[src/rtl/bus_pkg.sv]
// Shared constants for the CPU bus: source codes, select width, idle code and arbiter state type.
// Pure declarations; no timing or flow control of its own.
package bus_pkg;

  localparam int NUM_SRC  = 24;
  localparam int SEL_W    = 5;
  localparam int MAX_HOLD = 4;
  localparam int HOLD_W   = 2;

  localparam logic [SEL_W-1:0] SEL_IDLE = 5'd31;

  localparam logic [SEL_W-1:0] SRC_R0     = 5'd0;
  localparam logic [SEL_W-1:0] SRC_R1     = 5'd1;
  localparam logic [SEL_W-1:0] SRC_R2     = 5'd2;
  localparam logic [SEL_W-1:0] SRC_R3     = 5'd3;
  localparam logic [SEL_W-1:0] SRC_R4     = 5'd4;
  localparam logic [SEL_W-1:0] SRC_R5     = 5'd5;
  localparam logic [SEL_W-1:0] SRC_R6     = 5'd6;
  localparam logic [SEL_W-1:0] SRC_R7     = 5'd7;
  localparam logic [SEL_W-1:0] SRC_R8     = 5'd8;
  localparam logic [SEL_W-1:0] SRC_R9     = 5'd9;
  localparam logic [SEL_W-1:0] SRC_R10    = 5'd10;
  localparam logic [SEL_W-1:0] SRC_R11    = 5'd11;
  localparam logic [SEL_W-1:0] SRC_R12    = 5'd12;
  localparam logic [SEL_W-1:0] SRC_R13    = 5'd13;
  localparam logic [SEL_W-1:0] SRC_R14    = 5'd14;
  localparam logic [SEL_W-1:0] SRC_R15    = 5'd15;
  localparam logic [SEL_W-1:0] SRC_HI     = 5'd16;
  localparam logic [SEL_W-1:0] SRC_LO     = 5'd17;
  localparam logic [SEL_W-1:0] SRC_ZHI    = 5'd18;
  localparam logic [SEL_W-1:0] SRC_ZLO    = 5'd19;
  localparam logic [SEL_W-1:0] SRC_PC     = 5'd20;
  localparam logic [SEL_W-1:0] SRC_MDR    = 5'd21;
  localparam logic [SEL_W-1:0] SRC_INPORT = 5'd22;
  localparam logic [SEL_W-1:0] SRC_C      = 5'd23;

  typedef enum logic {
    ST_IDLE = 1'b0,
    ST_OWN  = 1'b1
  } arb_state_e;

endpackage

[src/rtl/bus_rr_pick.sv]
// Rotating-priority encoder: first set req bit at or above ptr, wrapping to 0.
// Purely combinational, zero latency, no flow control.
module bus_rr_pick
  import bus_pkg::*;
#(
  parameter int N_SRC = NUM_SRC,
  parameter int W_SEL = SEL_W
) (
  input  logic [N_SRC-1:0] req,
  input  logic [W_SEL-1:0] ptr,
  output logic             any,
  output logic [W_SEL-1:0] idx
);

  localparam logic [W_SEL:0] N_SRC_W = (W_SEL+1)'(N_SRC);

  logic [W_SEL:0] cand;

  // Scan from farthest to nearest so the nearest requester overwrites the rest.
  always_comb begin
    any  = 1'b0;
    idx  = '0;
    cand = '0;
    for (int k = N_SRC-1; k >= 0; k--) begin
      cand = {1'b0, ptr} + (W_SEL+1)'(k);
      if (cand >= N_SRC_W) cand = cand - N_SRC_W;
      if (req[cand[W_SEL-1:0]]) begin
        any = 1'b1;
        idx = cand[W_SEL-1:0];
      end
    end
  end

endmodule

[src/rtl/bus_arbiter.sv]
// Round-robin owner of the CPU bus: registered select and one-hot grant, 1-cycle req->gnt, bounded lock.
// Optional BUS_ARB_PC_PRIORITY_EN: PC wins every arbitration (never pre-empts a live lock) without moving ptr.
module bus_arbiter
  import bus_pkg::*;
#(
  parameter int N_SRC  = NUM_SRC,
  parameter int W_SEL  = SEL_W,
  parameter int N_HOLD = MAX_HOLD
) (
  input  logic              clk,
  input  logic              clr,
  input  logic [N_SRC-1:0]  req,
  input  logic              lock,
  output logic [W_SEL-1:0]  sel,
  output logic [N_SRC-1:0]  gnt,
  output logic              bus_valid,
  output logic [HOLD_W-1:0] hold_cnt
);

  localparam logic [W_SEL-1:0]  IDLE_SEL  = '1;
  localparam logic [W_SEL-1:0]  LAST_SRC  = W_SEL'(N_SRC-1);
  localparam logic [HOLD_W-1:0] HOLD_LAST = HOLD_W'(N_HOLD-1);

  arb_state_e        state_q, state_d;
  logic [W_SEL-1:0]  sel_q, sel_d;
  logic [N_SRC-1:0]  gnt_q, gnt_d;
  logic              bus_valid_q, bus_valid_d;
  logic [HOLD_W-1:0] hold_cnt_q, hold_cnt_d;
  logic [W_SEL-1:0]  ptr_q, ptr_d;

  logic              pick_any;
  logic [W_SEL-1:0]  pick_idx;
  logic [W_SEL-1:0]  win;
  logic              new_grant;
  logic              keep;

  bus_rr_pick #(
    .N_SRC (N_SRC),
    .W_SEL (W_SEL)
  ) u_pick (
    .req (req),
    .ptr (ptr_q),
    .any (pick_any),
    .idx (pick_idx)
  );

  always_comb begin
    state_d     = state_q;
    sel_d       = sel_q;
    gnt_d       = gnt_q;
    bus_valid_d = bus_valid_q;
    hold_cnt_d  = hold_cnt_q;
    ptr_d       = ptr_q;
    new_grant   = 1'b0;
    keep        = 1'b0;
    win         = pick_idx;

    if (state_q == ST_OWN) begin
      keep = req[sel_q] && lock && (hold_cnt_q < HOLD_LAST);
    end

    if (keep) begin
      hold_cnt_d = hold_cnt_q + 1'b1;
    end else if (pick_any) begin
      new_grant = 1'b1;
    end else begin
      state_d     = ST_IDLE;
      sel_d       = IDLE_SEL;
      gnt_d       = '0;
      bus_valid_d = 1'b0;
      hold_cnt_d  = '0;
    end

    if (new_grant) begin
`ifdef BUS_ARB_PC_PRIORITY_EN
      if (req[SRC_PC]) begin
        win = SRC_PC;
      end else begin
        ptr_d = (pick_idx == LAST_SRC) ? '0 : pick_idx + 1'b1;
      end
`else
      ptr_d = (pick_idx == LAST_SRC) ? '0 : pick_idx + 1'b1;
`endif
      state_d        = ST_OWN;
      sel_d          = win;
      gnt_d          = '0;
      gnt_d[win]     = 1'b1;
      bus_valid_d    = 1'b1;
      hold_cnt_d     = '0;
    end
  end

  always_ff @(posedge clk) begin
    if (!clr) begin
      state_q     <= ST_IDLE;
      sel_q       <= IDLE_SEL;
      gnt_q       <= '0;
      bus_valid_q <= 1'b0;
      hold_cnt_q  <= '0;
      ptr_q       <= '0;
    end else begin
      state_q     <= state_d;
      sel_q       <= sel_d;
      gnt_q       <= gnt_d;
      bus_valid_q <= bus_valid_d;
      hold_cnt_q  <= hold_cnt_d;
      ptr_q       <= ptr_d;
    end
  end

  assign sel       = sel_q;
  assign gnt       = gnt_q;
  assign bus_valid = bus_valid_q;
  assign hold_cnt  = hold_cnt_q;

  a_gnt_onehot : assert property (@(posedge clk) $onehot0(gnt_q));
  a_gnt_matches_sel : assert property (@(posedge clk) bus_valid_q |-> gnt_q[sel_q]);
  a_sel_range : assert property (@(posedge clk) (sel_q < W_SEL'(N_SRC)) || (sel_q == IDLE_SEL));

endmodule

[config.mk]
export PLATFORM = ihp-sg13g2
export DESIGN_NAME = bus_arbiter
export DESIGN_NICKNAME = d
export VERILOG_FILES = /design/src/rtl/bus_pkg.sv /design/src/rtl/bus_rr_pick.sv /design/src/rtl/bus_arbiter.sv
export SDC_FILE = /design/constraint.sdc
export NUM_CORES = 1
export LEC_CHECK = 0
export BUFFER_PORTS_ARGS = -buffer_cell sg13g2_buf_2
export CAP_MARGIN = 25
export CELL_PAD_IN_SITES_DETAIL_PLACEMENT = 0
export CELL_PAD_IN_SITES_GLOBAL_PLACEMENT = 1
export CORE_UTILIZATION = 38
export CTS_CLUSTER_DIAMETER = 150
export DETAILED_ROUTE_END_ITERATION = 7
export PLACE_DENSITY_LB_ADDON = 0.3
export SYNTH_ARGS = -nofsm -noshare
export SYNTH_HDL_FRONTEND = slang
export SYNTH_SLANG_ARGS = --single-unit
export TNS_END_PERCENT = 5
[constraint.sdc]
create_clock -name clk -period 3.8 [get_ports clk]
set_input_delay 0.57 -clock clk [delete_from_list [all_inputs] [get_ports clk]]
set_output_delay 0.57 -clock clk [all_outputs]
set_load 0.01 [all_outputs]
# Word-level counts from Yosys, hierarchy flattened
# Index checks and enable logic that the tools add are counted.
# totals
ff_bits	37
mem_bits_rw	0
latch_bits	0
rom_bits	0
wordCells	255
in_bits	27
n_memories	0
# op_classes
mul	0
div_mod_pow	0
n_reduce_logical	5
magnitude_cmp	52
shifts	0
bitwise_logic	1
eq_ne	4
add_sub_neg	49
n_mux	139
# ops
cell	count
$mux W5	52
$lt A5 B6 Y1 const B	26
$ge A6 B5 Y1 const B	23
$bmux W1 S5	25
$sub A5 B5 Y5 const B	24
$mux W24	3
$mux W1	56
$add A5 B4 Y6 const B	8
$add A5 B5 Y6 const B	8
$add A5 B3 Y6 const B	4
$add A5 B2 Y6 const B	2
$add A5 B1 Y6 const B	1
$add A5 B1 Y5 const B	1
$demux W1 S5	1
$eq A5 B5 Y1 const B	1
$ge A5 B1 Y1 const B	1
$ge A5 B5 Y1 const B	1
$mux W2	2
$ne A2 B1 Y1 const B	2
$logic_and A1 B1 Y1	3
$add A2 B1 Y2 const B	1
$lt A2 B2 Y1 const B	1
$ne A2 B2 Y1 const B	1
$reduce_and A2 Y1	1
2 further kinds	2

# Logic depth before layout (Yosys ltp)
# Gate-level depths: netlist of run 1.
# depth
word_depth	34
depth_mapped	20
mapped_depth_nobuf	12

# Modules after synthesis
# From an unflattened synthesis of run 1, not the netlist that was laid out.
# unflattened
hier_cells	1129
hier_area_um2	14328.6
# modules_own_cells
mod	area_per_inst_um2	instances	seq_area_each_um2	cells_each
bus_rr_pick	10540.2	1	0.0	911
bus_arbiter	3788.4	1	1812.6	218

# Least setup slack after synthesis of run 1
# No wires, ideal clock.
# synth_path
path_kind	input -> register
start	input req[7]
end	register ptr_q[3]
t_arrival_ps	2517
stages	16
setup_ps	121
slack_ps	1161
t_required_ps	3679
path_cell_list	buf_2 > mux2_1 > buf_2 > mux4_1 > a21o_1 > a221oi_1 > and2_1 > buf_8 > o21ai_1 > o21ai_1 > a221oi_1 > nor4_2 > nand4_1 > buf_4 > or4_1 > nand3b_1
# synth_between
elab_chain_len	28
word_cells_on_any_way	106
classes_between	add/sub: 1; eq/ne: 1; mux: 102; reduce/logical: 2
# synth_lines
element	line_no	source
from (decl)	bus_arbiter.sv:12	input logic [N_SRC-1:0] req,
$bmux W1 S5	bus_rr_pick.sv:27	if (req[cand[W_SEL-1:0]]) begin
$mux W1 (not written as such)	bus_rr_pick.sv:27	
$mux W5 / $mux W1 (equally long branches) (24 in series)	bus_rr_pick.sv:27	
$add A5 B1 Y5, or another cell as far along	bus_arbiter.sv:82	ptr_d = (pick_idx == LAST_SRC) ? '0 : pick_idx + 1'b1;
$mux W5 / $mux W1 (equally long branches)	bus_arbiter.sv:82, bus_arbiter.sv:62	
to (signal assigned)	bus_arbiter.sv:107	ptr_q <= ptr_d;
to (decl)	bus_arbiter.sv:29	logic [W_SEL-1:0] ptr_q, ptr_d;
# Several ways; a longest one is shown, not always the timed one. The select of a mux whose other input is x is not followed.
# A chain may end at the register's enable or synchronous reset.

# Worst setup path in the final report of run 1
# layout_path
start	register ptr_q[1]
end	register gnt_q[2], in the netlist gnt[2]
# layout_between
elab_chain_len	34
word_cells_on_any_way	202
classes_between	add/sub: 47; order compare: 26; eq/ne: 2; mux: 125; reduce/logical: 2
# layout_lines
element	line_no	source
$add A5 B5 Y6	bus_rr_pick.sv:25	cand = {1'b0, ptr} + (W_SEL+1)'(k);
$sub A5 B5 Y5 / $ge A6 B5 Y1 (equally long branches)	bus_rr_pick.sv:26	if (cand >= N_SRC_W) cand = cand - N_SRC_W;
$mux W5	bus_rr_pick.sv:26	
$bmux W1 S5	bus_rr_pick.sv:27	
$mux W1 (not written as such)	bus_rr_pick.sv:27	
$mux W5 (24 in series)	bus_rr_pick.sv:27	
$lt A5 B6 Y1 (not written as such) / $ge A5 B1 Y1 (equally long branches)	bus_arbiter.sv:87	gnt_d[win] = 1'b1;
$logic_and A1 B1 Y1 (not written as such)	bus_arbiter.sv:87	
$mux W1 (not written as such)	bus_arbiter.sv:87	
$demux W1 S5	bus_arbiter.sv:87	
$mux W24	bus_arbiter.sv:74	if (new_grant) begin
to (signal assigned)	bus_arbiter.sv:104	gnt_q <= gnt_d;
to (decl)	bus_arbiter.sv:26	logic [N_SRC-1:0] gnt_q, gnt_d;
# Several ways; a longest one is shown, not always the timed one. The select of a mux whose other input is x is not followed.

==> impl_results.md, run 1 <==
- Rel. slew slack: 78.62%
- Setup TNS: 0 ns
- Clock transition at path regs: 0.03 ns
- Worst Path Class, Setup: flop to flop
- Dominant cell type by area after synthesis: mux4_1
- Tot GR Track Use: 12.96%
- Vias in the first global route: 10660
- Num CTS Buffers: 9
- Top cells by area, synth: mux4_1, dfrbpq_1, mux2_1, o21ai_1, nand2_1
- DR top layer: Metal5
- Hold WC Path Type: flop to flop
- H-tree Lvls: 3
- Area grow syn2layout: 4.203%
- Status: finished clean
- Worst Path Required: 3.83 ns
- Yosys reg bits: 37
- Metal4 WL: 6763 um
- Initial antenna violation count: 0
- Crit share post-route: 90.75%
- Post-layout worst setup margin: 0.3516 ns
- Antenna Violating Nets Remaining: 0
- Cell chain of the critical path: buf_2 -> buf_2 -> mux2_1 -> mux4_1 -> buf_1 -> a221oi_1 -> nand4_1 -> a21oi_2 -> nand2_1 -> a221oi_1 -> nand3b_1 -> a22oi_1 -> nor2_2 -> nand3_1 -> o21ai_1
- Final Hold Viols: 0
- Post-DP Area: 0.01669 sq mm
- Mapped cell area: 0.01623 sq mm
- WL/cell: 41.25 um
- Worst slew pin tran: 0.5361 ns
- Max-fanout violation count: 0
- Worst path slowest cell: a221oi_1
- Post-synthesis area per instance: 12.57 sq um
- Initial drt markers: 1271
- Total vias in the final route: 11280
- Drt first pass iters: 5
- Cells on worst reg2reg path: 15
- Crit-path max FO: 8
- Total power: 6.072 mW
- Overflow after GRT: 0
- Setup slack after placement: 0.3395 ns
- Diodes inserted: 0
- Placed insts: 1408
- Crit start category: flop
- Pins Over Slew Limit: 0
- Critical path endpoint category: flop
- Residual DRC: 0
- Wire length on Metal3: 27010 um
- Share of layout cells above drive strength 1: 7.254%
- # setup viols final: 0
- R2r startpoint: ptr_q[1]
- # port buffers: 58
- Reg2reg end: gnt[2]
- CTS max path bufs: 2
- Chip width: 241.7 um
- Max Fclk: 290.0 MHz
- Post-CTS Setup Bufs: 0
- Post-CTS Resized: 0
- Sequential share of the synthesized area: 11.17%
- Die ar.: 0.05841 sq mm
- Fin nets: 1446
- Reg2Reg Setup Slack: 0.35 ns
- Num tapcells: 0
- Final WL: 58570 um
- Synth Instances: 1291
- GPL Wtd Cong: 0.6092
- WL Metal2: 24260 um
- Power Dens Cells: 359.0 mW/mm^2
- Core area: 0.04213 sq mm
- Global-route wire length before repair: 84250 um
- Worst-Skew Late Latency: 0.17 ns
- Die height: 241.7 um
- Root buffer cell: buf_8
- Worst EP arrival: 3.48 ns
- Hold Path Depth: 1
- Post-synth top area share: 12.44%
- Non-Filler Instances: 1420
- Ports: 59
- Peak VDD IR: 0.003996 V
- Hold-fix buffers at CTS: 0
- Clk sinks: 37
- Dpl hpwl: 49090 um
- Core Rows: 54
- YS warnings: 1
- Fillers: 2837
- Max-Cap Viols: 0
- RSZ-0062 raised after global routing: no
- Largest net degree at the start of global routing: 9
- Leakage: 1620 nW
- Worst Setup SP: ptr_q[1]
- Post-synth cell types: 40
- Via density: 7.941
- Clock skew: 0.003854 ns
- Min-delay src: hold_cnt[0]
- Initial Util: 38.53%
- CTS tree: built
- Worst path max stage delay: 0.35 ns
- Final min period: 3.448 ns
- Worst Hold Endpoint: hold_cnt[0]
- Post-route design area: 0.01692 sq mm
-- state kept, by name (all words and copies together), names as in the netlist --
register,flops
gnt,24
hold_cnt,2
bus_valid,1
ptr_q,5
sel,5
-- layout make-up --
class                           instances  area, sq um  area share (%)
Timing Repair Buffer                  256         2027           11.98
Clock buffer                            9        212.3           1.255
Multi-Input combinational cell       1057        12460           73.67
Clock inverter                          3        16.33         0.09654
Sequential cell                        37         1813           10.72
Inverter                               21        117.9          0.6972
Tie cell                               37        268.5           1.587
-- critical path, delay by kind of cell, from the launching register on --
family,cells,cell delay (ns)
mux,2,0.46
buf+inv,3,0.55
simple gates,5,1.01
compound gates,5,0.97
flops,1,0.30
-- kinds of logic after synthesis --
kind of cell    count (synthesis)  synth area share (%)
compound gates                349                 22.41
flops                          37                 11.17
xor+xnor                        7                0.6260
buf+inv                       196                 12.03
mux                           139                 22.08
other cells                     1               0.04471
simple gates                  562                 31.65
-- metrics by stage --
step	utilization [%]	hold WS, ns
global placement	39.61	0.2666
finish	40.15	0.2802
floorplan	-	0.2819
detailed placement	39.61	0.2773
global route	40.15	0.2968
CTS	40.15	0.2858
-- where the power goes --
part           internal (mW)  switching [mW]  total, mW
combinational           1.92            3.16       5.09
sequential             0.626          0.0757      0.701
clock                  0.176           0.107      0.284
-- Yosys cell counts --
cell and count:
nand2_1 118, nor2_2 2, buf_16 3, buf_2 55, and3_1 16, or2_1 18, nor2_1 93, mux2_1 84
xor2_1 1, nor4_1 15, or4_1 5, mux2_2 2, buf_1 85, a21oi_2 2, inv_1 19, a221oi_1 43
and4_1 13, a21oi_1 80, nand3b_1 13, nor2b_1 27, mux4_1 53, inv_2 2, buf_8 13, nor3_2 2
nand4_1 31, a22oi_1 54, nor3_1 48, or3_1 14, tiehi 1, nor2b_2 2, dfrbpq_1 37, o21ai_1 134
and2_1 45, buf_4 19, xnor2_1 6, nand2b_1 37, a21o_1 36, nand3_1 55, nand2_2 4, nor4_2 4
-- how the worst max path moves through the flow --
| stage | slack [ns] | end | cells after the start |
|---|---|---|---|
| after floorplan | 1.16 | ptr_q[3] | 16 |
| after global placement | 0.38 | gnt[17] | 15 |
| after detailed placement | 0.34 | gnt[2] | 15 |
| after CTS | 0.39 | gnt[1] | 15 |
| after global routing | 0.13 | gnt[2] | 15 |
| final | 0.35 | gnt[2] | 15 |
-- metal layers --
| metal | up-vias | global-route usage, % |
|---|---|---|
| Metal5 | - | 0.2447 |
| Metal1 | 5032 | - |
| Metal4 | 48 | 1.061 |
| Metal3 | 828 | 21.57 |
| Metal2 | 5368 | 29.80 |
-- cell usage in the layout, fill, tap and decap left out, drive strengths merged --
cell | Yosys | final
xor2 | 1 | 1
nor4 | 19 | 19
nand4 | 31 | 31
and4 | 13 | 13
xnor2 | 6 | 6
or2 | 18 | 18
mux2 | 86 | 86
nor3 | 50 | 50
dfrbpq | 37 | 37
mux4 | 53 | 53
or4 | 5 | 5
nand3 | 55 | 55
and3 | 16 | 16
nand3b | 13 | 13
a22oi | 54 | 54
a21o | 36 | 36
buf | 175 | 265
a221oi | 43 | 43
nand2 | 122 | 122
tiehi | 1 | 37
or3 | 14 | 14
nor2 | 95 | 95
a21oi | 82 | 82
nor2b | 29 | 29
inv | 21 | 24
o21ai | 134 | 134
nand2b | 37 | 37
and2 | 45 | 45
Note: power is estimated with default switching activity, not from simulation.
==> run 2, diff against run 1 <==
--- a/config.mk
+++ b/config.mk
@@ -9,6 +9,7 @@
 export CAP_MARGIN = 25
 export CELL_PAD_IN_SITES_DETAIL_PLACEMENT = 0
 export CELL_PAD_IN_SITES_GLOBAL_PLACEMENT = 1
+export CORE_ASPECT_RATIO = 0.75
 export CORE_UTILIZATION = 38
 export CTS_CLUSTER_DIAMETER = 150
 export DETAILED_ROUTE_END_ITERATION = 7
==> run 2 against run 1 <==
- global-route usage rose by 0.34 points
- sequential power barely moved
- cell area rose by 0.20%
- flip-flop and latch count did not move
- die area rose by 0.26%
- count of clock-buffer cells in the layout did not move
- register-to-register slack got worse by 0.22 ns
- critical path depth did not move
- power rose by 1.1%
- clock power barely moved
- cell count rose by 0.42%
- core utilization rose by 0.79 points
- highest routed layer unchanged
==> impl_results.md, run 2 (same netlist as run 1, synthesis figures left out) <==
- Worst-Skew Late Latency: 0.17 ns
- Net Sw Power: 3.426 mW
- Sequential Power Share: 11.4%
- Clock transition at path regs: 0.03 ns
- Max Fclk: 272.4 MHz
- Power Dens Cells: 362.1 mW/mm^2
- Worst path slowest cell: nand3_1
- Final Hold Viols: 0
- Number of flip-flops under the largest register name: 24
- Core area: 0.04140 sq mm
- Final WL: 61200 um
- Residual DRC: 0
- Switching Fraction: 55.82%
- WL/cell: 42.92 um
- R2r startpoint: ptr_q[1]
- Vias in the first global route: 11130
- Setup TNS: 0 ns
- Worst EP arrival: 3.69 ns
- Final core occ: 40.95%
- Rel. slew slack: 75.96%
- Pins Over Slew Limit: 0
- Crit path max-delay family: simple AND/OR/NAND/NOR gates
- Drt first pass iters: 5
- Crit. path cell count: 15
- Worst slew pin tran: 0.6027 ns
- Status: finished clean
- Die ar.: 0.05856 sq mm
- Num CTS Buffers: 9
- Gate power share: 83.9%
- Die height: 214.0 um
- Setup slack after placement: 0.2370 ns
- Dpl hpwl: 51110 um
- Hold Path Depth: 1
- Cells on worst reg2reg path: 15
- H-tree Lvls: 3
- CTS tree: built
- Max-fanout violation count: 0
- Hold WS: 0.2764 ns
- Largest net degree at the start of global routing: 9
- Critical path endpoint category: flop
- RSZ-0062 raised after global routing: no
- Initial Util: 39.21%
- Area grow syn2layout: 4.415%
- Share of layout cells above drive strength 1: 7.994%
- Worst setup path end: gnt[3]
- Worst Setup SP: ptr_q[1]
- Num tapcells: 0
- # setup viols final: 0
- Most frequent cells in the layout: buf_1, o21ai_1, nand2_1, nor2_1
- Fin nets: 1452
- Cell chain of the critical path: buf_2 -> buf_2 -> buf_2 -> mux4_1 -> mux4_1 -> and2_1 -> a21oi_1 -> nand3_1 -> nor2b_1 -> nor4_1 -> nor4_1 -> a22oi_1 -> nor2_2 -> nand3_1 -> o21ai_1
- Worst Path Required: 3.82 ns
- Initial drt markers: 1134
- Post-route design area: 0.01695 sq mm
- GPL Wtd Cong: 0.6637
- Initial antenna violation count: 0
- Crit-path max FO: 8
- Pint: 2.710 mW
- Clock power share: 4.7%
- Root buffer cell: buf_8
- Reg2Reg Setup Slack: 0.13 ns
- Post-DP Area: 0.01670 sq mm
- Worst path max stage delay: 0.36 ns
- Diodes inserted: 0
- # port buffers: 58
- Via density: 7.893
- Hold WC Path Type: flop to flop
- CTS max path bufs: 2
- Global-route wire length before repair: 87430 um
- Ports: 59
- Post-layout worst setup margin: 0.1290 ns
- Peak VDD IR: 0.008437 V
- Reg2reg end: gnt[3]
- Chip width: 273.7 um
- Tot GR Track Use: 13.30%
- Clk sinks: 37
- Antenna Violating Nets Remaining: 0
- Leakage: 1571 nW
- Core Rows: 46
- Total vias in the final route: 11260
- Clock skew: 0.001508 ns
- Worst Path Class, Setup: flop to flop
- Max-Cap Viols: 0
- Crit start category: flop
- Hold-fix buffers at CTS: 0
- Crit share post-route: 96.61%
- CP dominant cell by count: buf_2
- Most common cell after layout, fill and taps aside: buf_1
- Total buffers and inverters traversed by the critical path: 3
- Final min period: 3.671 ns
- Overflow after GRT: 0
-- run 2: changes by cell type in the layout (fill, tap and decap cells not counted), sizes merged --
cell,change
buf,+6
-- run 2: worst min-delay path by stage --
stage | startpoint | endpoint
5_1_grt | gnt[13] | gnt[13]
3_5_place_dp | hold_cnt[0] | hold_cnt[0]
2_1_floorplan | hold_cnt[0] | hold_cnt[0]
4_1_cts | hold_cnt[0] | hold_cnt[0]
6_report | hold_cnt[0] | hold_cnt[0]
3_3_place_gp | hold_cnt[0] | hold_cnt[0]
-- run 2: metrics by stage --
step,std cells,power [mW]
finish,1426,6.137
global route,1426,6.407
CTS,1423,5.934
detailed placement,1411,5.629
global placement,1411,5.653
floorplan,1327,4.337
-- run 2: layer usage --
layer,vias up,track usage [%],part of all wire (%),wire length [um]
Metal3,799,24.27,50,30870
Metal2,5279,26.67,37,22840
Metal5,-,1.548,4.2,2569
Metal4,125,0.7196,8.0,4924
Metal1,5053,-,-,-
-- run 2: worst reg2reg max path: stages, from the launching register on --
cell	delay [ns]
dfrbpq_1	0.34
buf_2	0.21
buf_2	0.15
buf_2	0.17
mux4_1	0.31
mux4_1	0.28
and2_1	0.11
a21oi_1	0.31
nand3_1	0.36
nor2b_1	0.14
nor4_1	0.08
nor4_1	0.14
a22oi_1	0.30
nor2_2	0.21
nand3_1	0.27
o21ai_1	0.15
-- run 2: power groups by stage --
stage,Sequential (mW),Clock (mW),Combinational (mW)
final,0.700,0.286,5.15
after floorplan,0.658,0,3.68
after CTS,0.701,0.290,4.94
after global routing,0.707,0.302,5.40
after detailed placement,0.705,0,4.92
after global placement,0.704,0,4.95
-- run 2: layout make-up --
class / count / area [sq um]
Fill cell: 2786 / 24450
Multi-Input combinational cell: 1057 / 12460
Timing Repair Buffer: 262 / 2059
Sequential cell: 37 / 1813
Tie cell: 37 / 268.5
Clock buffer: 9 / 212.3
Inverter: 21 / 117.9
Clock inverter: 3 / 16.33
-- run 2: timing repair --
| item | CTS | global route |
|---|---|---|
| endpoints found under the setup margin | 0 | 16 |
| setup buffers | 0 | 3 |
| resized for setup | 0 | 1 |
==> run 3, diff against run 2 <==
--- a/config.mk
+++ b/config.mk
@@ -14,6 +14,7 @@
 export CTS_CLUSTER_DIAMETER = 150
 export DETAILED_ROUTE_END_ITERATION = 7
 export PLACE_DENSITY_LB_ADDON = 0.3
+export REMOVE_ABC_BUFFERS = 1
 export SYNTH_ARGS = -nofsm -noshare
 export SYNTH_HDL_FRONTEND = slang
 export SYNTH_SLANG_ARGS = --single-unit
==> run 3 against run 2 <==
- cell count up 0.14%
- critical endpoint is now gnt[0]
- register-to-register slack better by 0.18 ns
- worst setup slack better by 0.18 ns
- combinational power up 1%
- highest routed layer unchanged
==> impl_results.md, run 3 (same netlist as run 1, synthesis figures left out) <==
- Pins Over Slew Limit: 0
- Clock skew: 0.001430 ns
- Root buffer cell: buf_8
- Area grow syn2layout: 4.672%
- CTS max path bufs: 2
- Number of flip-flops under the largest register name: 24
- Post-CTS Setup Bufs: 0
- Fin nets: 1454
- Overflow after GRT: 0
- Clock transition at path regs: 0.03 ns
- Hold WS: 0.2813 ns
- Power Dens Cells: 363.9 mW/mm^2
- Metal4 WL: 4670 um
- WL Metal2: 22160 um
- Die ar.: 0.05856 sq mm
- Crit share post-route: 91.91%
- Most frequent cells in the layout: buf_1, o21ai_1, nand2_1, nor2_1, mux2_1
- Share of layout cells above drive strength 1: 7.913%
- # setup viols final: 0
- Residual DRC: 0
- Final min period: 3.493 ns
- Post-DP Area: 0.01676 sq mm
- Max Fclk: 286.3 MHz
- Leakage: 1582 nW
- Tot GR Track Use: 13.26%
- Chip width: 273.7 um
- Num tapcells: 0
- Hold-fix buffers at CTS: 0
- # port buffers: 58
- Post-route design area: 0.01699 sq mm
- Max-fanout violation count: 0
- RSZ-0062 raised after global routing: no
- Wire length on Metal3: 32360 um
- Final WL: 60900 um
- Initial drt markers: 1007
- CTS tree: built
- Num CTS Buffers: 9
- Worst EP arrival: 3.52 ns
- Core Rows: 46
- H-tree Lvls: 3
- Worst-Skew Late Latency: 0.17 ns
- Worst Path Class, Setup: flop to flop
- Core area: 0.04140 sq mm
- Die height: 214.0 um
- Rel. slew slack: 76.26%
- Dpl hpwl: 51460 um
- Max-Cap Viols: 0
- WL/cell: 42.65 um
- Ports: 59
- Post-CTS Resized: 0
- Antenna Violating Nets Remaining: 0
- Crit-path max FO: 8
- Worst Path Required: 3.83 ns
- Initial antenna violation count: 0
- Largest net degree at the start of global routing: 9
- Total vias in the final route: 11170
- Diodes inserted: 0
- DR top layer: Metal5
- Most common cell after layout, fill and taps aside: buf_1
- Worst slew pin tran: 0.5953 ns
- Peak VDD IR: 0.006695 V
- Clk sinks: 37
- Drt first pass iters: 5
- Initial Util: 39.21%
- Final Hold Viols: 0
- GPL Wtd Cong: 0.6598
- Status: finished clean
- Via density: 7.821
- Vias in the first global route: 11090
- Critical path endpoint category: flop
- Crit start category: flop
- Global-route wire length before repair: 86990 um
- Hold WC Path Type: flop to flop
[run 3: changes by cell type in the layout (fill, tap and decap cells not counted)]
cell | previous run | this run
buf_1 | 178 | 180
buf_8 | 9 | 11
mux2_1 | 83 | 84
mux2_2 | 3 | 2
buf_2 | 83 | 81
[run 3: final timing paths]
path	startpoint	to	slack (ns)	cells after the start
worst max register to register	ptr_q[1]	gnt[0]	0.31	15
worst min-delay path	gnt[16]	gnt[16]	0.28	2
worst min register to register	gnt[16]	gnt[16]	0.28	2
worst max-delay path	ptr_q[1]	gnt[0]	0.31	15
[run 3: critical path, stage by stage (launching register included)]
cell      delay [ns]
dfrbpq_1        0.28
buf_2           0.20
buf_1           0.21
buf_1           0.19
mux4_1          0.30
mux4_1          0.26
and2_1          0.10
a21oi_1         0.30
nand3_1         0.22
nor2b_1         0.20
nor4_1          0.08
nor4_1          0.12
a22oi_1         0.25
nor2_2          0.23
nand3_1         0.24
o21ai_1         0.15
[run 3: stage by stage]
stage | power [mW] | utilization (%) | std cells | TNS (ns) | setup slack (ns)
after floorplan | 4.139 | - | 1152 | -19.86 | -0.7628
after global placement | 5.701 | 40.49 | 1416 | 0 | 0.3706
after detailed placement | 5.667 | 40.49 | 1416 | 0 | 0.3513
after CTS | 5.971 | 41.05 | 1428 | 0 | 0.3752
after global routing | 6.456 | 41.05 | 1428 | 0 | 0.1049
final | 6.183 | 41.05 | 1428 | 0 | 0.3074
[run 3: cell type report]
class / instances / area, sq um
clock buffers: 9 / 212.3
clock inverters: 3 / 16.33
fillers: 2717 / 24410
inverters: 21 / 117.9
multi-input cells: 1057 / 12460
flip-flops and latches: 37 / 1813
tie cells: 37 / 268.5
repair buffers: 264 / 2103
[run 3: per-layer routing]
metal,up-vias,GRT usage [%]
Metal1,5056,-
Metal2,5277,25.31
Metal3,721,25.61
Metal4,114,0.9145
Metal5,-,0.9450
[run 3: where the power goes]
part | switching [mW] | internal, mW
Sequential | 0.0597 | 0.625
Clock | 0.109 | 0.176
Combinational | 3.28 | 1.93
Total | 3.45 | 2.73
